**src/rtl/switch_sched_pkg.sv**
```systemverilog
// Shared types and width helpers for the switch scheduler: top FSM states,
// ramp direction and index widths derived from the channel/event counts.
package switch_sched_pkg;

  typedef enum logic [1:0] {
    ST_IDLE   = 2'd0,
    ST_RUN    = 2'd1,
    ST_FINISH = 2'd2
  } state_e;

  typedef enum logic [1:0] {
    RAMP_HOLD = 2'd0,
    RAMP_UP   = 2'd1,
    RAMP_DOWN = 2'd2
  } ramp_dir_e;

  // Select widths never drop to zero, so a single channel/slot still gets a 1-bit port.
  function automatic int ch_w(input int nch);
    return (nch > 1) ? $clog2(nch) : 1;
  endfunction

  function automatic int idx_w(input int nev);
    return (nev > 1) ? $clog2(nev) : 1;
  endfunction

  // The event pointer must be able to hold NEV itself (end of table).
  function automatic int ptr_w(input int nev);
    return $clog2(nev + 1);
  endfunction

endpackage

```
**src/rtl/switch_sched_chan.sv**
```systemverilog
// One switch channel: event table, event pointer, switch state, transition
// ramp and the sticky overlap flag.
module switch_sched_chan
  import switch_sched_pkg::*;
#(
  parameter int NEV = 4,
  parameter int TW  = 16,
  parameter int RW  = 4
) (
  input  logic                  clk,
  input  logic                  rst_n,
  input  logic                  wr_en_i,
  input  logic [idx_w(NEV)-1:0] wr_idx_i,
  input  logic [TW-1:0]         wr_time_i,
  input  logic                  load_i,
  input  logic                  init_on_i,
  input  logic                  run_en_i,
  input  logic [TW-1:0]         tb_i,
  output logic                  sw_on_o,
  output logic [RW-1:0]         ramp_o,
  output logic                  exhausted_o,
  output logic                  at_target_o,
  output logic                  fire_o,
  output logic                  err_overlap_o
);

  localparam int IW = idx_w(NEV);
  localparam int PW = ptr_w(NEV);

  logic [TW-1:0] tab_q [NEV];
  logic [PW-1:0] ptr_q;
  logic          sw_on_q;
  logic          err_q;
  logic [RW-1:0] ramp_q;
  logic [RW-1:0] ramp_d;
  logic [RW-1:0] cur_target;
  logic [RW-1:0] next_target;
  logic [TW-1:0] cur_time;
  logic          next_on;
  logic          exhausted;
  logic          fire;
  ramp_dir_e     dir;

  // A pointer past the last slot reads as an empty entry, which ends the list.
  always_comb begin
    cur_time = '0;
    for (int i = 0; i < NEV; i++) begin
      if (ptr_q == PW'(i)) cur_time = tab_q[i];
    end
  end

  assign exhausted   = (cur_time == '0);
  assign fire        = run_en_i && !exhausted && (tb_i == cur_time);
  assign cur_target  = sw_on_q ? '1 : '0;
  assign next_on     = sw_on_q ^ fire;
  assign next_target = next_on ? '1 : '0;

  // The ramp heads for the post-event target in the same cycle the event fires,
  // so a reversal continues from the current code without a jump.
  always_comb begin
    dir = RAMP_HOLD;
    if (ramp_q != next_target) dir = next_on ? RAMP_UP : RAMP_DOWN;
    case (dir)
      RAMP_UP:   ramp_d = ramp_q + RW'(1);
      RAMP_DOWN: ramp_d = ramp_q - RW'(1);
      default:   ramp_d = ramp_q;
    endcase
  end

  always_ff @(posedge clk or negedge rst_n) begin
    if (!rst_n) begin
      for (int i = 0; i < NEV; i++) tab_q[i] <= '0;
      ptr_q   <= '0;
      sw_on_q <= 1'b0;
      ramp_q  <= '0;
      err_q   <= 1'b0;
    end else begin
      for (int i = 0; i < NEV; i++) begin
        if (wr_en_i && (wr_idx_i == IW'(i))) tab_q[i] <= wr_time_i;
      end
      if (load_i) begin
        sw_on_q <= init_on_i;
        ramp_q  <= init_on_i ? '1 : '0;
        ptr_q   <= '0;
        err_q   <= 1'b0;
      end else if (run_en_i) begin
        sw_on_q <= next_on;
        ramp_q  <= ramp_d;
        if (fire) begin
          ptr_q <= ptr_q + PW'(1);
          if (ramp_q != cur_target) err_q <= 1'b1;
        end
      end
    end
  end

  assign sw_on_o       = sw_on_q;
  assign ramp_o        = ramp_q;
  assign exhausted_o   = exhausted;
  assign at_target_o   = (ramp_q == cur_target);
  assign fire_o        = fire;
  assign err_overlap_o = err_q;

endmodule

```
**src/rtl/switch_sched.sv**
```systemverilog
// Timed switch scheduler: a shared timebase drives NCH channels that toggle on
// programmed event times and ramp their control code between off and on.
module switch_sched
  import switch_sched_pkg::*;
#(
  parameter int NCH = 4,
  parameter int NEV = 4,
  parameter int TW  = 16,
  parameter int RW  = 4
) (
  input  logic                  clk,
  input  logic                  rst_n,
  input  logic                  cfg_we,
  input  logic [ch_w(NCH)-1:0]  cfg_ch,
  input  logic [idx_w(NEV)-1:0] cfg_idx,
  input  logic [TW-1:0]         cfg_time,
  input  logic [NCH-1:0]        init,
  input  logic                  start,
  input  logic                  abort,
  output logic [NCH-1:0]        sw_on,
  output logic [NCH*RW-1:0]     ramp,
  output logic                  busy,
  output logic                  done,
  output logic [NCH-1:0]        err_overlap
);

  localparam int CW = ch_w(NCH);

  state_e        state_q;
  logic [TW-1:0] tb_q;
  logic          busy_q;
  logic          done_q;

  logic          tb_sat;
  logic          load;
  logic          run_en;
  logic          finish_ok;
  logic [NCH-1:0] wr_en;
  logic [NCH-1:0] exhausted;
  logic [NCH-1:0] at_target;
  logic [NCH-1:0] fire;
  logic [RW-1:0]  ramp_w [NCH];

  assign tb_sat = &tb_q;
  assign load   = start && (state_q == ST_IDLE);
  // Abort suppresses any event due in the same cycle.
  assign run_en = (state_q == ST_RUN) && !abort;

  // A cycle in which some channel fires is never the last one: its ramp just left its target.
  assign finish_ok = (&(exhausted | {NCH{tb_sat}})) && (&at_target) && !(|fire);

  for (genvar c = 0; c < NCH; c++) begin : g_chan
    assign wr_en[c] = cfg_we && (cfg_ch == CW'(c));

    switch_sched_chan #(
      .NEV (NEV),
      .TW  (TW),
      .RW  (RW)
    ) u_chan (
      .clk           (clk),
      .rst_n         (rst_n),
      .wr_en_i       (wr_en[c]),
      .wr_idx_i      (cfg_idx),
      .wr_time_i     (cfg_time),
      .load_i        (load),
      .init_on_i     (init[c]),
      .run_en_i      (run_en),
      .tb_i          (tb_q),
      .sw_on_o       (sw_on[c]),
      .ramp_o        (ramp_w[c]),
      .exhausted_o   (exhausted[c]),
      .at_target_o   (at_target[c]),
      .fire_o        (fire[c]),
      .err_overlap_o (err_overlap[c])
    );

    assign ramp[c*RW +: RW] = ramp_w[c];
  end

  always_ff @(posedge clk or negedge rst_n) begin
    if (!rst_n) begin
      state_q <= ST_IDLE;
      tb_q    <= '0;
      busy_q  <= 1'b0;
      done_q  <= 1'b0;
    end else begin
      done_q <= 1'b0;
      case (state_q)
        ST_IDLE: begin
          if (start) begin
            state_q <= ST_RUN;
            tb_q    <= '0;
            busy_q  <= 1'b1;
          end
        end
        ST_RUN: begin
          if (abort) begin
            state_q <= ST_IDLE;
            busy_q  <= 1'b0;
          end else begin
            if (!tb_sat) tb_q <= tb_q + TW'(1);
            if (finish_ok) begin
              state_q <= ST_FINISH;
              done_q  <= 1'b1;
            end
          end
        end
        ST_FINISH: begin
          state_q <= ST_IDLE;
          busy_q  <= 1'b0;
        end
        default: begin
          state_q <= ST_IDLE;
          busy_q  <= 1'b0;
        end
      endcase
    end
  end

  assign busy = busy_q;
  assign done = done_q;

endmodule

```
**config.mk**
```make
export PLATFORM = asap7
export DESIGN_NAME = switch_sched
export DESIGN_NICKNAME = d
export VERILOG_FILES = /design/src/rtl/switch_sched_pkg.sv /design/src/rtl/switch_sched_chan.sv /design/src/rtl/switch_sched.sv
export SDC_FILE = /design/constraint.sdc
export NUM_CORES = 1
export LEC_CHECK = 0
export BUFFER_PORTS_ARGS = -buffer_cell BUFx2_ASAP7_75t_R
export CORE_ASPECT_RATIO = 1.2
export CORE_MARGIN = 1.5
export CORE_UTILIZATION = 36
export CORNER = BC
export CTS_CLUSTER_DIAMETER = 10
export DETAILED_ROUTE_END_ITERATION = 12
export MAX_ROUTING_LAYER = M5
export PLACE_DENSITY = 0.5
export SLEW_MARGIN = 25
export SYNTH_ARGS = -nofsm -noshare
export SYNTH_HDL_FRONTEND = slang
export SYNTH_SLANG_ARGS = --single-unit
```
**constraint.sdc**
```tcl
# times in ps, capacitances in fF
create_clock -name clk -period 470 [get_ports clk]
set_input_delay 23.5 -clock clk [delete_from_list [all_inputs] [get_ports clk]]
set_output_delay 23.5 -clock clk [all_outputs]
set_load 2 [all_outputs]
```
**asap7_excerpts/config.mk**
```make
# Excerpt of asap7/config.mk
# The design's config.mk overrides what is set with ?=.
export DONT_USE_CELLS          = *x1p*_ASAP7* *xp*_ASAP7*
export DONT_USE_CELLS          += SDF* ICG*
export IO_PLACER_H             ?= M4
export IO_PLACER_V             ?= M5
export PLACE_DENSITY ?= 0.60
export MIN_ROUTING_LAYER       ?= M2
export MIN_CLK_ROUTING_LAYER   ?= M4
export MAX_ROUTING_LAYER       ?= M7
```
**asap7_excerpts/tech.lef**
```lef
# Excerpt of asap7/lef/asap7_tech_1x_201209.lef
LAYER M2
  TYPE ROUTING ;
  DIRECTION HORIZONTAL ;
  WIDTH 0.018 ;
  PITCH 0.045 0.036 ;
END M2
LAYER M3
  TYPE ROUTING ;
  DIRECTION VERTICAL ;
  PITCH 0.036 ;
  WIDTH 0.018 ;
END M3
LAYER M4
  TYPE ROUTING ;
  DIRECTION HORIZONTAL ;
  PITCH 0.048 ;
  WIDTH 0.024 ;
END M4
LAYER M5
  TYPE ROUTING ;
  DIRECTION VERTICAL ;
  PITCH 0.048 ;
  WIDTH 0.024 ;
END M5
LAYER M6
  TYPE ROUTING ;
  DIRECTION HORIZONTAL ;
  PITCH 0.064 ;
  WIDTH 0.032 ;
END M6
LAYER M7
  TYPE ROUTING ;
  DIRECTION VERTICAL ;
  PITCH 0.064 ;
  WIDTH 0.032 ;
  TYPE ROUTING ;
  DIRECTION VERTICAL ;
END M7
# Excerpt of asap7/lef/asap7sc7p5t_28_R_1x_220121a.lef
SITE asap7sc7p5t
  CLASS CORE ;
  SIZE 0.054 BY 0.270 ;
END asap7sc7p5t
```
**asap7_excerpts/setRC.tcl**
```tcl
# Excerpt of asap7/setRC.tcl
# Resistance in kohm and capacitance in fF, per um of wire. Final timing uses extracted values instead.
set_layer_rc -layer M2 -resistance 4.62311E-02 -capacitance 1.84542E-01
set_layer_rc -layer M3 -resistance 3.63251E-02 -capacitance 1.53955E-01
set_layer_rc -layer M4 -resistance 2.03083E-02 -capacitance 1.89434E-01
set_layer_rc -layer M5 -resistance 1.93005E-02 -capacitance 1.71593E-01
set_layer_rc -layer M6 -resistance 1.18619E-02 -capacitance 1.76146E-01
set_layer_rc -layer M7 -resistance 1.25311E-02 -capacitance 1.47030E-01
set_wire_rc -signal -resistance 3.23151E-02 -capacitance 1.73323E-01
set_wire_rc -clock -resistance 5.13971E-02 -capacitance 1.44549E-01
```
**asap7_excerpts/cells.lib**
```liberty
/* Excerpt of the cell library that the flow read, with its values unchanged. It holds, for a
   selection of cell families, the type with the most instances after synthesis of the first run. It
   also covers part of the worst setup path after synthesis of the first run. Some of that path's
   arcs have their delay table, with only the index points near the path's slews and loads. Where
   several tables fit an arc's edges, the slowest sets its delay; tables that set no delay on this
   path are left out. Units and nominal conditions, the same in each file, are given once.
   Everything else is left out. */
/* asap7/lib/NLDM/asap7sc7p5t_AO_RVT_FF_nldm_211120.lib.gz */
library (asap7sc7p5t_AO_RVT_FF_nldm_211120) {
  delay_model : table_lookup;
  capacitive_load_unit (1,ff);
  leakage_power_unit : "1pW";
  time_unit : "1ps";
  voltage_unit : "1V";
  nom_temperature : 0;
  nom_voltage : 0.77;
  operating_conditions (PVT_0P77V_0C) {
    process : 1;
    temperature : 0;
    voltage : 0.77;
  }
  cell (AO21x1_ASAP7_75t_R) {
    area : 0.08748;
    leakage_power () {
      value : 82.0151;
    }
    pin (Y) {
      direction : output;
      function : "(A1 * A2) + (B)";
    }
    pin (A1) {
      direction : input;
      capacitance : 0.620008;
      rise_capacitance : 0.620008;
      fall_capacitance : 0.611597;
    }
    pin (A2) {
      direction : input;
      capacitance : 0.634173;
      rise_capacitance : 0.634173;
      fall_capacitance : 0.634001;
    }
    pin (B) {
      direction : input;
      capacitance : 0.634463;
      rise_capacitance : 0.626818;
      fall_capacitance : 0.634463;
    }
  }
}
/* asap7/lib/NLDM/asap7sc7p5t_INVBUF_RVT_FF_nldm_220122.lib.gz */
library (asap7sc7p5t_INVBUF_RVT_FF_nldm_211120) {
  lu_table_template (delay_template_7x7_x1) {
    variable_1 : input_net_transition;
    variable_2 : total_output_net_capacitance;
  }
  cell (BUFx3_ASAP7_75t_R) {
    area : 0.08748;
    pin (Y) {
      direction : output;
      function : "A";
      timing () {
        related_pin : "A";
        timing_sense : positive_unate;
        timing_type : combinational;
        cell_fall (delay_template_7x7_x1) {
          index_1 ("10, 20, 40, 80");
          index_2 ("2.88, 5.76, 11.52, 23.04");
          values ( \
            "15.4008, 18.1104, 22.91, 31.9999", \
            "18.4813, 21.196, 26.0084, 35.091", \
            "23.1935, 26.0286, 30.9357, 40.0614", \
            "29.7985, 32.795, 37.8172, 47.0131" \
          );
        }
      }
    }
    pin (A) {
      direction : input;
      capacitance : 0.693513;
      rise_capacitance : 0.693366;
      fall_capacitance : 0.693513;
    }
  }
}
/* asap7/lib/NLDM/asap7sc7p5t_OA_RVT_FF_nldm_211120.lib.gz */
library (asap7sc7p5t_OA_RVT_FF_nldm_211120) {
  lu_table_template (delay_template_7x7_x1) {
    variable_1 : input_net_transition;
    variable_2 : total_output_net_capacitance;
  }
  cell (OA211x2_ASAP7_75t_R) {
    area : 0.11664;
    pin (Y) {
      direction : output;
      function : "(A1 * B * C) + (A2 * B * C)";
      timing () {
        related_pin : "C";
        timing_sense : positive_unate;
        timing_type : combinational;
        when : "(A1 * A2 * B)";
        cell_fall (delay_template_7x7_x1) {
          index_1 ("20, 40, 80");
          index_2 ("1.44, 2.88");
          values ( \
            "31.9513, 34.8739", \
            "39.046, 41.9706", \
            "51.105, 54.2167" \
          );
        }
      }
    }
    pin (A1) {
      direction : input;
      capacitance : 0.541166;
      rise_capacitance : 0.536639;
      fall_capacitance : 0.541166;
    }
    pin (A2) {
      direction : input;
      capacitance : 0.570419;
      rise_capacitance : 0.570067;
      fall_capacitance : 0.570419;
    }
    pin (B) {
      direction : input;
      capacitance : 0.437017;
      rise_capacitance : 0.437017;
      fall_capacitance : 0.430291;
    }
    pin (C) {
      direction : input;
      capacitance : 0.447261;
      rise_capacitance : 0.447261;
      fall_capacitance : 0.439142;
    }
  }
  cell (OA21x2_ASAP7_75t_R) {
    area : 0.10206;
    leakage_power () {
      value : 118.393;
    }
    pin (Y) {
      direction : output;
      function : "(A1 * B) + (A2 * B)";
    }
    pin (A1) {
      direction : input;
      capacitance : 0.618357;
      rise_capacitance : 0.61012;
      fall_capacitance : 0.618357;
    }
    pin (A2) {
      direction : input;
      capacitance : 0.64849;
      rise_capacitance : 0.64849;
      fall_capacitance : 0.648421;
    }
    pin (B) {
      direction : input;
      capacitance : 0.636321;
      rise_capacitance : 0.636321;
      fall_capacitance : 0.629252;
    }
  }
}
/* asap7/lib/NLDM/asap7sc7p5t_SIMPLE_RVT_FF_nldm_211120.lib.gz */
library (asap7sc7p5t_SIMPLE_RVT_FF_nldm_250407) {
  lu_table_template (delay_template_7x7) {
    variable_1 : input_net_transition;
    variable_2 : total_output_net_capacitance;
  }
  cell (AND4x1_ASAP7_75t_R) {
    area : 0.10206;
    pin (Y) {
      direction : output;
      function : "(A * B * C * D)";
      timing () {
        related_pin : "D";
        timing_sense : positive_unate;
        timing_type : combinational;
        cell_fall (delay_template_7x7) {
          index_1 ("5, 10");
          index_2 ("1.44, 2.88");
          values ( \
            "13.9406, 17.524", \
            "15.6408, 19.234" \
          );
        }
      }
    }
    pin (A) {
      direction : input;
      capacitance : 0.65759;
      rise_capacitance : 0.656388;
      fall_capacitance : 0.65759;
    }
    pin (B) {
      direction : input;
      capacitance : 0.613859;
      rise_capacitance : 0.613859;
      fall_capacitance : 0.603316;
    }
    pin (C) {
      direction : input;
      capacitance : 0.612111;
      rise_capacitance : 0.612111;
      fall_capacitance : 0.600632;
    }
    pin (D) {
      direction : input;
      capacitance : 0.630056;
      rise_capacitance : 0.630056;
      fall_capacitance : 0.617848;
    }
  }
  cell (NAND2x1_ASAP7_75t_R) {
    area : 0.08748;
    cell_leakage_power : 73.0228;
    leakage_power () {
      value : 73.0228;
    }
    pin (Y) {
      direction : output;
      function : "(!A) + (!B)";
      timing () {
        related_pin : "B";
        timing_sense : negative_unate;
        timing_type : combinational;
        cell_fall (delay_template_7x7) {
          index_1 ("5, 10, 20");
          index_2 ("1.44, 2.88, 5.76");
          values ( \
            "6.60964, 9.56679, 15.401", \
            "8.04685, 11.0664, 16.9149", \
            "9.95867, 13.8238, 19.9753" \
          );
        }
      }
    }
    pin (A) {
      direction : input;
      capacitance : 1.07898;
      rise_capacitance : 1.07898;
      fall_capacitance : 1.04531;
    }
    pin (B) {
      direction : input;
      capacitance : 1.08055;
      rise_capacitance : 1.07894;
      fall_capacitance : 1.08055;
    }
  }
  cell (NOR2x1_ASAP7_75t_R) {
    area : 0.08748;
    cell_leakage_power : 45.8729;
    leakage_power () {
      value : 45.8729;
    }
    pin (Y) {
      direction : output;
      function : "(!A * !B)";
    }
    pin (A) {
      direction : input;
      capacitance : 1.08944;
      rise_capacitance : 1.05275;
      fall_capacitance : 1.08944;
    }
    pin (B) {
      direction : input;
      capacitance : 1.10419;
      rise_capacitance : 1.10419;
      fall_capacitance : 1.10223;
    }
  }
  cell (OR5x1_ASAP7_75t_R) {
    area : 0.11664;
    pin (Y) {
      direction : output;
      function : "(A) + (B) + (C) + (D) + (E)";
      timing () {
        related_pin : "E";
        timing_sense : positive_unate;
        timing_type : combinational;
        cell_fall (delay_template_7x7) {
          index_1 ("5, 10");
          index_2 ("0.72, 1.44, 2.88");
          values ( \
            "31.5083, 34.6834, 39.835", \
            "32.3439, 35.5111, 40.6736" \
          );
        }
      }
    }
    pin (A) {
      direction : input;
      capacitance : 0.56734;
      rise_capacitance : 0.56734;
      fall_capacitance : 0.565436;
    }
    pin (B) {
      direction : input;
      capacitance : 0.522478;
      rise_capacitance : 0.511084;
      fall_capacitance : 0.522478;
    }
    pin (C) {
      direction : input;
      capacitance : 0.520474;
      rise_capacitance : 0.508527;
      fall_capacitance : 0.520474;
    }
    pin (D) {
      direction : input;
      capacitance : 0.52088;
      rise_capacitance : 0.508005;
      fall_capacitance : 0.52088;
    }
    pin (E) {
      direction : input;
      capacitance : 0.561649;
      rise_capacitance : 0.547954;
      fall_capacitance : 0.561649;
    }
  }
}
/* asap7/lib/NLDM/asap7sc7p5t_SEQ_RVT_FF_nldm_220123.lib */
library (asap7sc7p5t_SEQ_RVT_FF_nldm_220123) {
  cell (DFFASRHQNx1_ASAP7_75t_R) {
    area : 0.37908;
    leakage_power () {
      value : 190.671;
    }
    pin (QN) {
      direction : output;
      function : "IQN";
    }
    pin (CLK) {
      direction : input;
      capacitance : 0.503152;
      rise_capacitance : 0.503152;
      fall_capacitance : 0.502958;
    }
    pin (D) {
      direction : input;
      capacitance : 0.623429;
      rise_capacitance : 0.623429;
      fall_capacitance : 0.620511;
    }
    pin (RESETN) {
      direction : input;
      capacitance : 0.802909;
      rise_capacitance : 0.802909;
      fall_capacitance : 0.800303;
    }
    pin (SETN) {
      direction : input;
      capacitance : 1.16446;
      rise_capacitance : 1.16211;
      fall_capacitance : 1.16446;
    }
    ff (IQN,IQNN) {
      clear : "!SETN";
      clocked_on : "CLK";
      next_state : "!D";
      preset : "!RESETN";
    }
  }
}
```
The excerpt's cells in the synthesized netlist of the first run
- instances and area (cell type ; number ; total area (um2)):
    DFFASRHQNx1 ; 312 ; 118.273
    NAND2x1 ; 284 ; 24.844
    NOR2x1 ; 168 ; 14.697
    AO21x1 ; 166 ; 14.522
    OA21x2 ; 146 ; 14.901
    OA211x2 ; 39 ; 4.549
    AND4x1 ; 31 ; 3.164
    OR5x1 ; 15 ; 1.750
    BUFx3 ; 10 ; 0.875
    types not in the excerpt (36) ; 737 ; 75.189
    total ; 1908 ; 272.763

Slew, load and delay along the worst setup path after synthesis of the first run
Ideal clock, no wire load.
- kind: register -> register
- launch clock arrival: 0.0 ps
- arc by arc (cell type ; timing arc ; edges ; input transition (ps) ; load capacitance (fF) ; cell delay (ps) ; arrival at the output (ps)):
    DFFASRHQNx1 ; CLK->QN ; rise->rise ; 0.0 ; 2.58 ; 43.6 ; 43.6
    BUFx3 ; A->Y ; rise->rise ; 25.6 ; 6.38 ; 22.0 ; 65.6
    NAND2x1 ; B->Y ; rise->fall ; 16.2 ; 3.51 ; 14.1 ; 79.7
    BUFx3 ; A->Y ; fall->fall ; 20.1 ; 6.71 ; 22.0 ; 101.7
    OA22x2 ; B1->Y ; fall->fall ; 14.5 ; 0.57 ; 19.6 ; 121.2
    OA211x2 ; A2->Y ; fall->fall ; 6.6 ; 3.06 ; 25.7 ; 147.0
    AO22x1 ; B1->Y ; fall->fall ; 15.3 ; 0.56 ; 20.5 ; 167.5
    OR5x1 ; E->Y ; fall->fall ; 7.8 ; 1.87 ; 36.7 ; 204.2
    AO21x1 ; B->Y ; fall->fall ; 17.5 ; 4.60 ; 27.8 ; 232.0
    OR3x1 ; B->Y ; fall->fall ; 25.5 ; 3.83 ; 32.8 ; 264.8
    OA211x2 ; C->Y ; fall->fall ; 23.6 ; 0.62 ; 31.5 ; 296.3
    AND4x1 ; D->Y ; fall->fall ; 9.2 ; 2.23 ; 17.4 ; 313.7
    OAI21x1 ; A2->Y ; fall->rise ; 13.5 ; 0.62 ; 9.2 ; 322.8
- arrival time: 322.8 ps
- required time: 454.7 ps
- slack: 131.8 ps

==> results of run 1 <==
-- critical path, delay by kind of cell, from the launching register on --
kind / cells / cell delay (ps)
AOI/OAI and AO/OA: 4 / 100
DFF: 1 / 86
and+or+nand+nor: 6 / 210
-- how the worst max path moves through the flow --
stage,end,slack (ps),from,cells after the start
4_1_cts,state_q[1],53,g_chan[2].u_chan.ptr_q[0],10
5_1_grt,state_q[1],37,g_chan[2].u_chan.ptr_q[0],10
6_report,state_q[1],44,g_chan[2].u_chan.ptr_q[0],10
2_1_floorplan,state_q[0],132,g_chan[2].u_chan.ptr_q[1],12
3_5_place_dp,state_q[1],59,g_chan[2].u_chan.ptr_q[0],10
3_3_place_gp,done,61,g_chan[2].u_chan.ptr_q[0],10
-- layer usage --
metal	up-vias	routed length, µm
M1	7035	-
M2	11600	3020
M3	959	3660
M4	83	509
M5	0	136
M6	0	0
M7	-	0
-- cells in the mapped netlist, types with 34 or more instances --
master,n
NAND2x1,284
AND2x2,46
DFFASRHQNx1,312
OR3x1,47
OA211x2,39
AO21x1,166
OR4x1,71
AND3x1,50
OR2x2,34
BUFx2,142
OA21x2,146
NOR2x1,168
INVx1,82
-- power groups by stage --
stage / Clock, mW / Sequential, mW / Combinational, mW
detailed placement: 0 / 1.46 / 1.20
global route: 0.935 / 1.45 / 1.28
global placement: 0 / 1.46 / 1.19
finish: 0.893 / 1.44 / 1.22
floorplan: 0 / 1.37 / 1.10
CTS: 0.905 / 1.44 / 1.22
-- stage by stage --
stage	cells	power, mW
2_1_floorplan	2219	2.47
3_3_place_gp	2418	2.65
3_5_place_dp	2420	2.66
4_1_cts	2521	3.56
5_1_grt	2534	3.67
6_report	2534	3.55
-- logic make-up (layout without fill, tap and decap cells) --
group                     Yosys count  after routing
buffers and inverters             244            281
other                               1            312
AOI/OAI and AO/OA                 525            525
DFF                               312            312
and+or+nand+nor                   775            775
xor gates and xnor gates           51             51
-- sequential cells by signal, summed over array words and instances, names as in the netlist --
| signal | cells |
|---|---|
| g_chan.u_chan.ramp_o | 16 |
| g_chan.u_chan.sw_on_o | 4 |
| tb_q | 16 |
| g_chan.u_chan.ptr_q | 12 |
| state_q | 2 |
| busy | 1 |
| done | 1 |
| g_chan.u_chan.tab_q | 256 |
| g_chan.u_chan.err_overlap_o | 4 |
-- final cells by class --
class / count / area share [%]
Multi-Input combinational cell: 1351 / 45.3
Tie cell: 312 / 4.46
Clock buffer: 25 / 2.36
Clock inverter: 12 / 0.891
Sequential cell: 312 / 38.7
Tap cell: 278 / 2.65
Inverter: 87 / 1.28
Timing Repair Buffer: 157 / 4.39
-- what timing repair did --
action                                 4_1_cts  5_1_grt
gates resized for setup                      0        0
hold buffers                                64        3
endpoints found under the hold margin      365        6
setup buffers                                0        0
==> flow_metrics.tcl, run 1 <==
set metrics [dict create \
    period_needed_ps 426 \
    power_frac_clock_pct 25.1 \
    place.port_buffers 54 \
    async_reset_ff_share_pct 100 \
    antenna-diode-count 0 \
    htree_levels 1 \
    drt_pre_antenna_iters 4 \
    post_synth_instance_area_um2 273 \
    finalCoreUtilization_pct 40.7 \
    share_of_yosys_cell_area_claimed_by_the_top_area_cell_type_pct 43.4 \
    worstHoldPathType "input port to register" \
    die-area_um2 932 \
    rows 111 \
    place_congestion 0.662 \
    route.detailed.drc 0 \
    fillers 3737 \
    grt_start_max_net_pins 73 \
    globalRoute.totalOverflow 0 \
    max_cap_viol_count 0 \
    timing.critical_path.cells "NAND2x1, OA22x2, OA211x2, AND4x1, AND5x1, AO21x1, OR3x1, OA211x2, AND4x1, AND2x2" \
    sequential_share_of_power_pct 40.5 \
    io-pin-count 55 \
    gr-usage-m3_pct 19.1 \
    r2r_cells 10 \
    crit_path_max_fanout 20 \
    synth-adder-area-share_pct 0 \
    switching_share_pct 35.1 \
    finClkSkew_ps 8.94 \
    report.final.slew_viol_count 0 \
    setup_repair_after_global_routing_missed_its_margin "false" \
    setup_viol 0 \
    synth_area_leader_cell "DFFASRHQNx1" \
    grt_first_pass_wirelength_mm 10.7 \
    ff_latch_area_um2 118 \
    start_util_pct 36.2 \
    worst_setup_path_end_kind "register" \
    min_from "cfg_ch[1]" \
    period_share_pct 90.6 \
    p_comb_share_pct 34.4 \
    first_global_vias 17100 \
    ff2ff_setup_slack_ps 44 \
    slew_at_the_pin_closest_to_its_max_slew_limit_ps 237 \
    static-leakage-power_nw 155 \
    dpl.hpwl_mm 4.85 \
    cp_data_required_time_ps 522 \
    total_switching_power_mw 1.25 \
    ir_drop_v 0.00368 \
    clk_pin_slew_ps 14 \
    cts.root.buffer_cell "BUFx8" \
    cell_internal_pwr_mw 2.31 \
    highest_achievable_clock_rate_ghz 2.35 \
    grt_util_all_layers_pct 11.9 \
    most_congested_layer_reported_by_global_routing "M2" \
    tritoncts_num_sinks 312 \
    cts-buffers-inserted 21 \
    synth.lib_cells_used.distinct 45 \
    avgRoutedWirePerCell_um 2.89 \
    synth_cells 1908 \
    crit-reg2reg-capture "state_q[1]" \
    crit_type "register to register" \
    outcome "completed" \
    worst_slew_margin_rel_pct 25.9 \
    synth.yosys.warnings 1 \
    area_growth_pct 12.2 \
    whs_ps 4.02 \
    synth_comb_area_leader "simple AND/OR/NAND/NOR gates" \
    worst_path_largest_cell_delay_ps 86 \
    critical_path_arrival_ps 478 \
    synth-main-ff-cell "DFFASRHQNx1" \
    top_cells_by_area_synth "DFFASRHQNx1, NAND2x1, OA21x2, NOR2x1, AO21x1" \
    core_region_area_um2 753 \
    synth_xor_area_share_pct 3.01 \
    multi_input_comb_area_um2 139 \
    finalWirelength_mm 7.33 \
    first_iter_violations 423 \
    syn_area_per_cell_um2 0.143 \
    ant_nets 0 \
    placement.cell_area_um2 289 \
    layout_setup_ws_ps 44.3 \
    grtUsagem2_pct 22.7 \
    crit_path_top_delay_cell "DFFASRHQNx1" \
    setup.worst_path.start_class "register" \
    die_extent_in_y_um 33.2 \
    ys_seq_elements 312 \
    worst_hold_path.endpoint "g_chan[3].u_chan.tab_q[17]" \
    simple_logic_cell_fraction_of_the_synthesized_area_pct 26.0 \
    timing.final.hold_violations 0 \
    m4_usage_pct 1.26 \
    die_x_um 28.1 \
    cellPowerDensity_nw_per_um2 11600 \
    final_cell_mix "DFFASRHQNx1, TIEHIx1, NAND2x1" \
    synth_compound_gate_area_share_pct 21.8 \
    portion_of_the_post_synthesis_area_used_by_sequential_elements_pct 43.4 \
    clk_path_buf_depth 3 \
    worst_skew_pair.late_latency_ps 73 \
    worst_r2r_startpoint "g_chan[2].u_chan.ptr_q[0]" \
    final_area_um2 306 \
    cts_tree "done" \
    holdPathStages 3 \
    routed_via_density 7.78 \
    drive_gt1_share_pct 26.4 \
    summed_negative_setup_slack_over_all_endpoints_ps 0 \
    dpl_worst_slack_ps 58.8 \
    num_vias 19700 \
    final_nets 2271 \
]
Power figures use the tool's default switching activity.
==> run 2: changes to the inputs <==
GPL_TIMING_DRIVEN = 0   (was default)
==> run 2 against run 1 <==
Against the previous run: critical path depth up 2; utilization up 1.1 points; highest routed layer unchanged; hold slack better by 1.4 ps; clock skew about the same; flip-flop and latch count unchanged; register-to-register slack better by 35 ps; routed wire length up 16%; first-iteration DRC count up 32%; total power up 2.8%; setup slack better by 35 ps; via count up 5.0%; maximum frequency up 8.9%.
==> flow_metrics.tcl, run 2 (synthesized netlist as in run 1, its figures left out) <==
set metrics [dict create \
    outcome "completed" \
    die-area_um2 932 \
    slew_at_the_pin_closest_to_its_max_slew_limit_ps 241 \
    most_congested_layer_reported_by_global_routing "M2" \
    report.final.slew_viol_count 0 \
    htree_levels 1 \
    worstHoldPathType "input port to register" \
    tritoncts_num_sinks 312 \
    crit_type "register to register" \
    finClkSkew_ps 8.96 \
    worst_slew_margin_rel_pct 24.8 \
    rows 111 \
    layout_setup_ws_ps 79.2 \
    place.port_buffers 50 \
    m4_usage_pct 2.20 \
    cts.root.buffer_cell "BUFx8" \
    final_nets 2386 \
    cts-buffers-inserted 23 \
    area_growth_pct 15.3 \
    dpl_worst_slack_ps 93.0 \
    max_cap_viol_count 0 \
    ant_nets 0 \
    globalRoute.totalOverflow 0 \
    die_extent_in_y_um 33.2 \
    final_cell_count_no_fill 2650 \
    ir_drop_v 0.00471 \
    dpl.hpwl_mm 5.95 \
    antenna-diode-count 0 \
    timing.critical_path.cells "INVx1, AND2x2, BUFx2, AO33x2, OR4x1, OR5x1, OAI21x1, OR3x1, BUFx2, AOI211x1, AOI22x1, AO33x2" \
    die_x_um 28.1 \
    gr-usage-m3_pct 22.8 \
    final_cell_mix "DFFASRHQNx1, TIEHIx1, NAND2x1" \
    routed_via_density 7.81 \
    grt_util_all_layers_pct 13.7 \
    cellPowerDensity_nw_per_um2 11600 \
    worst_path_largest_cell_delay_ps 52 \
    postCtsSetupRepairBufs 0 \
    grt_first_pass_wirelength_mm 12.0 \
    first_global_vias 17900 \
    place_congestion 0.663 \
    setup_repair_after_global_routing_missed_its_margin "false" \
    summed_negative_setup_slack_over_all_endpoints_ps 0 \
    period_share_pct 83.2 \
    drt_pre_antenna_iters 4 \
    setup.worst_path.start_class "register" \
    worst_setup_path_end_kind "register" \
    num_vias 20700 \
    static-leakage-power_nw 162 \
    route.detailed.drc 0 \
    critical_path_arrival_ps 447 \
    dp.cells 2550 \
    highest_achievable_clock_rate_ghz 2.56 \
    clk_path_buf_depth 3 \
    total_switching_power_mw 1.30 \
    power_frac_clock_pct 25.6 \
    first_iter_violations 559 \
    core_region_area_um2 753 \
    largest_register_ffs 256 \
    period_needed_ps 391 \
    worst_skew_pair.late_latency_ps 74 \
    clk_pin_slew_ps 15 \
    cts_tree "done" \
    finalWirelength_mm 8.47 \
    switching_share_pct 35.5 \
    p_comb_share_pct 36.7 \
    top_register "g_chan.u_chan.tab_q" \
    avgRoutedWirePerCell_um 3.20 \
    cell_internal_pwr_mw 2.36 \
    io-pin-count 55 \
    crit_path_top_delay_cell "DFFASRHQNx1" \
    grt_start_max_net_pins 93 \
    grtUsagem2_pct 24.5 \
    timing.final.hold_violations 0 \
    drive_gt1_share_pct 30.0 \
    crit_path_max_fanout 10 \
    setup_viol 0 \
    cp_data_required_time_ps 526 \
    sequential_share_of_power_pct 37.7 \
    start_util_pct 36.2 \
]
-- run 2: timing repair --
| item | CTS | global route |
|---|---|---|
| hold endpoints to repair | 227 | 0 |
| hold buffers | 59 | 0 |
| resized for setup | 0 | 0 |
-- run 2: routing by layer --
| metal | wire [µm] | vias to the layer above |
|---|---|---|
| M6 | 0 | 0 |
| M7 | 0 | - |
| M1 | - | 7266 |
| M5 | 146 | 0 |
| M4 | 729 | 95 |
| M2 | 3230 | 12200 |
| M3 | 4360 | 1184 |
-- run 2: critical path, delay by kind of cell (launching register included) --
kind	cells	cell delay, ps
compound gates	5	133
simple gates	4	110
buf+inv	3	66
flops	1	52
-- run 2: worst paths after layout --
path                                              end                        from  cells after the start  slack [ps]
setup reg to reg           g_chan[3].u_chan.ramp_o[1]   g_chan[3].u_chan.ptr_q[1]                     12          79
hold / removal             g_chan[3].u_chan.tab_q[48]                 cfg_time[0]                      4           5
setup / recovery           g_chan[3].u_chan.ramp_o[1]   g_chan[3].u_chan.ptr_q[1]                     12          79
max in group asynchronous  g_chan[3].u_chan.tab_q[21]                       rst_n                      7         282
hold reg to reg            g_chan[1].u_chan.tab_q[28]  g_chan[1].u_chan.tab_q[28]                      1          41
min in group asynchronous  g_chan[2].u_chan.tab_q[20]                       rst_n                      5          10
-- run 2: final cells by class --
type,count,area [µm²]
multi-input cells,1351,139
flip-flops and latches,312,118
well taps,278,8.11
repair buffers,113,9.33
clock buffers,27,7.65
clock inverters,13,3.13
inverters,87,3.92
tie cells,312,13.6
plain buffers,157,11.9
fillers,3761,438
-- run 2: power groups by stage --
stage | clock, mW | sequential [mW] | combinational [mW]
6_report | 0.934 | 1.38 | 1.34
3_3_place_gp | 0 | 1.42 | 1.30
2_1_floorplan | 0 | 1.37 | 1.10
4_1_cts | 0.942 | 1.38 | 1.33
3_5_place_dp | 0 | 1.40 | 1.31
5_1_grt | 0.976 | 1.39 | 1.40
-- run 2: stage by stage --
| step | utilization [%] | total power [mW] | hold WS (ps) | instance area [µm²] |
|---|---|---|---|---|
| floorplan | - | 2.47 | 6.60 | 286 |
| global placement | 39.6 | 2.72 | 40.9 | 298 |
| detailed placement | 39.8 | 2.71 | 30.2 | 299 |
| CTS | 41.8 | 3.66 | 0.00720 | 314 |
| global route | 41.8 | 3.76 | 2.64 | 315 |
| finish | 41.8 | 3.65 | 5.42 | 315 |
==> run 3: changes to the inputs <==
ABC_AREA = 1   (was default)
PLACE_DENSITY = 0.52   (was 0.5)
clock period = 330 ps   (was 470 ps; I/O delays follow)
==> run 3 against run 2 <==
Against the previous run: highest routed layer unchanged; cell count increased by 24%; the run now ends with negative setup slack unresolved; via count up 9.5%; setup slack lost 110 ps; combinational power increased by 98%; global-route usage decreased by 0.84 points.
==> flow_metrics.tcl, run 3 <==
set metrics [dict create \
    clk_pin_slew_ps 13 \
    top_register "g_chan.u_chan.tab_q" \
    grt_first_pass_wirelength_mm 13.0 \
    die_x_um 30.2 \
    highest_achievable_clock_rate_ghz 2.74 \
    synth_xor_area_share_pct 4.77 \
    area_growth_pct 21.0 \
    simple_logic_cell_fraction_of_the_synthesized_area_pct 36.3 \
    layout_setup_ws_ps -34.5 \
    antenna-diode-count 0 \
    avgRoutedWirePerCell_um 2.76 \
    post_synth_instance_area_um2 320 \
    synth_area_leader_cell "DFFASRHQNx1" \
    final_area_um2 387 \
    outcome "complete, but fails checks" \
    holdPathStages 6 \
    cts_tree "done" \
    synthTopCellsByCount "NAND2x1, NOR2x1, DFFASRHQNx1, INVx1, OA21x2" \
    failing_checks "negative setup slack" \
    synth.lib_cells_used.distinct 39 \
    cp_data_required_time_ps 388 \
    start_util_pct 36.3 \
    dpl.hpwl_mm 6.41 \
    ys_seq_elements 312 \
    finalWirelength_mm 9.03 \
    worst_slew_margin_rel_pct 25.4 \
    switching_share_pct 39.6 \
    worst_setup_path_end_kind "register" \
    final_common_cell "NAND2x1" \
    p_comb_share_pct 44.3 \
    final_cell_count_no_fill 3276 \
    sequential_share_of_power_pct 32.0 \
    core_region_area_um2 880 \
    period_needed_ps 365 \
    synth_comb_area_leader "simple AND/OR/NAND/NOR gates" \
    cell_internal_pwr_mw 3.62 \
    finClkSkew_ps 9.03 \
    synth-main-ff-cell "DFFASRHQNx1" \
    power_frac_clock_pct 23.7 \
    static-leakage-power_nw 220 \
    routed_via_density 6.92 \
    slew_at_the_pin_closest_to_its_max_slew_limit_ps 239 \
    syn_area_per_cell_um2 0.136 \
    worst_skew_pair.late_latency_ps 77 \
    num_vias 22700 \
    die-area_um2 1080 \
    first_global_vias 20400 \
    first_iter_violations 234 \
    final_cell_mix "NAND2x1, NOR2x1, DFFASRHQNx1, TIEHIx1, BUFx2" \
    synth-adder-area-share_pct 0 \
    r2r_cells 21 \
    drive_gt1_share_pct 30.6 \
    timing.final.hold_violations 0 \
    drt_pre_antenna_iters 4 \
    tritoncts_num_sinks 312 \
    dp.cells 3021 \
    worstHoldPathType "input port to register" \
    report.final.slew_viol_count 0 \
    crit_path_max_fanout 6 \
    htree_levels 1 \
    portion_of_the_post_synthesis_area_used_by_sequential_elements_pct 37.0 \
    io-pin-count 55 \
    top_cells_by_area_synth "DFFASRHQNx1, NAND2x1, NOR2x1, NOR3x1, OA21x2" \
    largest_register_ffs 256 \
    synth_cells 2355 \
    ir_drop_v 0.0103 \
    route.detailed.drc 0 \
    synthMostInstantiatedCell "NAND2x1" \
    grt_util_all_layers_pct 12.9 \
    clk_path_buf_depth 3 \
    critical_path_arrival_ps 422 \
    die_extent_in_y_um 35.7 \
    synth.yosys.warnings 1 \
    summed_negative_setup_slack_over_all_endpoints_ps -493 \
    share_of_yosys_cell_area_claimed_by_the_top_area_cell_type_pct 37.0 \
    crit_type "register to register" \
    setup_viol 23 \
    ant_nets 0 \
    synth_compound_gate_area_share_pct 14.5 \
    async_reset_ff_share_pct 100 \
    total_switching_power_mw 2.37 \
    cts-buffers-inserted 24 \
    period_share_pct 110 \
    rows 120 \
    place.port_buffers 50 \
    cts.root.buffer_cell "BUFx8" \
    placement.cell_area_um2 348 \
    setup.worst_path.start_class "register" \
    final_nets 2986 \
    grt_start_max_net_pins 91 \
    max_cap_viol_count 0 \
    cellPowerDensity_nw_per_um2 15500 \
    setup_repair_after_global_routing_missed_its_margin "true" \
    place_congestion 0.643 \
    globalRoute.totalOverflow 0 \
]
## run 3: cell count changes after synthesis, sizes merged, moves of 47 or more
cell / delta
INV: +158
NAND3: +61
OR4: -62
NOR2: +209
NAND2: +129
OR3: -47
XOR2: +77
NOR3: +146
## run 3: area by class of cell
type	instances	area, µm²
Clock inverter	18	4.83
Inverter	245	11.4
Sequential cell	312	118
Timing Repair Buffer	264	23.2
Tap cell	301	8.78
Timing Repair inverter	1	0.0583
Buffer	139	14.9
Fill cell	4522	493
Multi-Input combinational cell	1658	184
Clock buffer	26	7.81
Tie cell	312	13.6
## run 3: cell families (layout without fill, tap and decap cells)
group	count (synthesis)	count (layout)
other cells	1	312
compound gates	446	446
simple gates	1116	1117
flops	312	312
xor+xnor	95	95
buf+inv	385	693
## run 3: per-layer routing
metal	routed length (µm)	track usage (%)	up-vias
M7	0	-	-
M6	0	-	0
M5	94	0.936	0
M4	595	1.27	56
M3	4660	21.4	1009
M2	3680	24.0	13300
M1	-	-	8346
## run 3: what timing repair did
item / 4_1_cts / 5_1_grt
hold endpoints to repair: 397 / 1
setup endpoints to repair: 44 / 36
gates resized for setup: 118 / 50
setup buffers: 73 / 34
pin swaps: 109 / 97
gates cloned: 11 / 1
hold buffers: 94 / 1
## run 3: path summary, 6_finish.rpt
path	start	end	slack [ps]
min reg2reg	g_chan[3].u_chan.ramp_o[0]	g_chan[3].u_chan.ramp_o[0]	43
max in group asynchronous	rst_n	g_chan[1].u_chan.tab_q[46]	136
max	g_chan[1].u_chan.ptr_q[0]	g_chan[1].u_chan.ramp_o[2]	-35
min	cfg_time[9]	g_chan[2].u_chan.tab_q[25]	6
max reg2reg	g_chan[1].u_chan.ptr_q[0]	g_chan[1].u_chan.ramp_o[2]	-35
min in group asynchronous	rst_n	g_chan[0].u_chan.tab_q[62]	13
## run 3: metrics by stage
step	power [mW]	worst slack, ps	utilization [%]	hold slack, ps
3_5_place_dp	4.36	-70.1	39.6	23.6
6_report	5.99	-34.5	44.0	6.28
2_1_floorplan	4.00	-16.8	-	-0.403
4_1_cts	5.93	-34.4	43.3	0.103
3_3_place_gp	4.36	-159	39.4	35.5
5_1_grt	6.18	-50.9	44.0	1.60
## run 3: power groups by stage
stage	Combinational (mW)	Clock, mW	Sequential (mW)
6_report	2.65	1.42	1.92
5_1_grt	2.76	1.48	1.94
4_1_cts	2.58	1.44	1.91
3_5_place_dp	2.42	0	1.93
3_3_place_gp	2.40	0	1.96
2_1_floorplan	2.10	0	1.91
## run 3: critical path, cell delays in order, from the launching register on
cell	delay, ps
DFFASRHQNx1	57
NOR2x1	23
NAND2x2	18
INVx3	14
BUFx12f	17
AOI22x1	12
NAND3x1	14
XOR2x2	23
NAND2x1	7
INVx1	7
NAND2x1	9
NOR2x1	13
BUFx3	16
NAND2x2	12
OAI21x1	11
NAND2x1	16
BUFx3	17
AO21x1	16
INVx1	8
AOI21x1	10
NAND2x1	10
AOI21x1	9
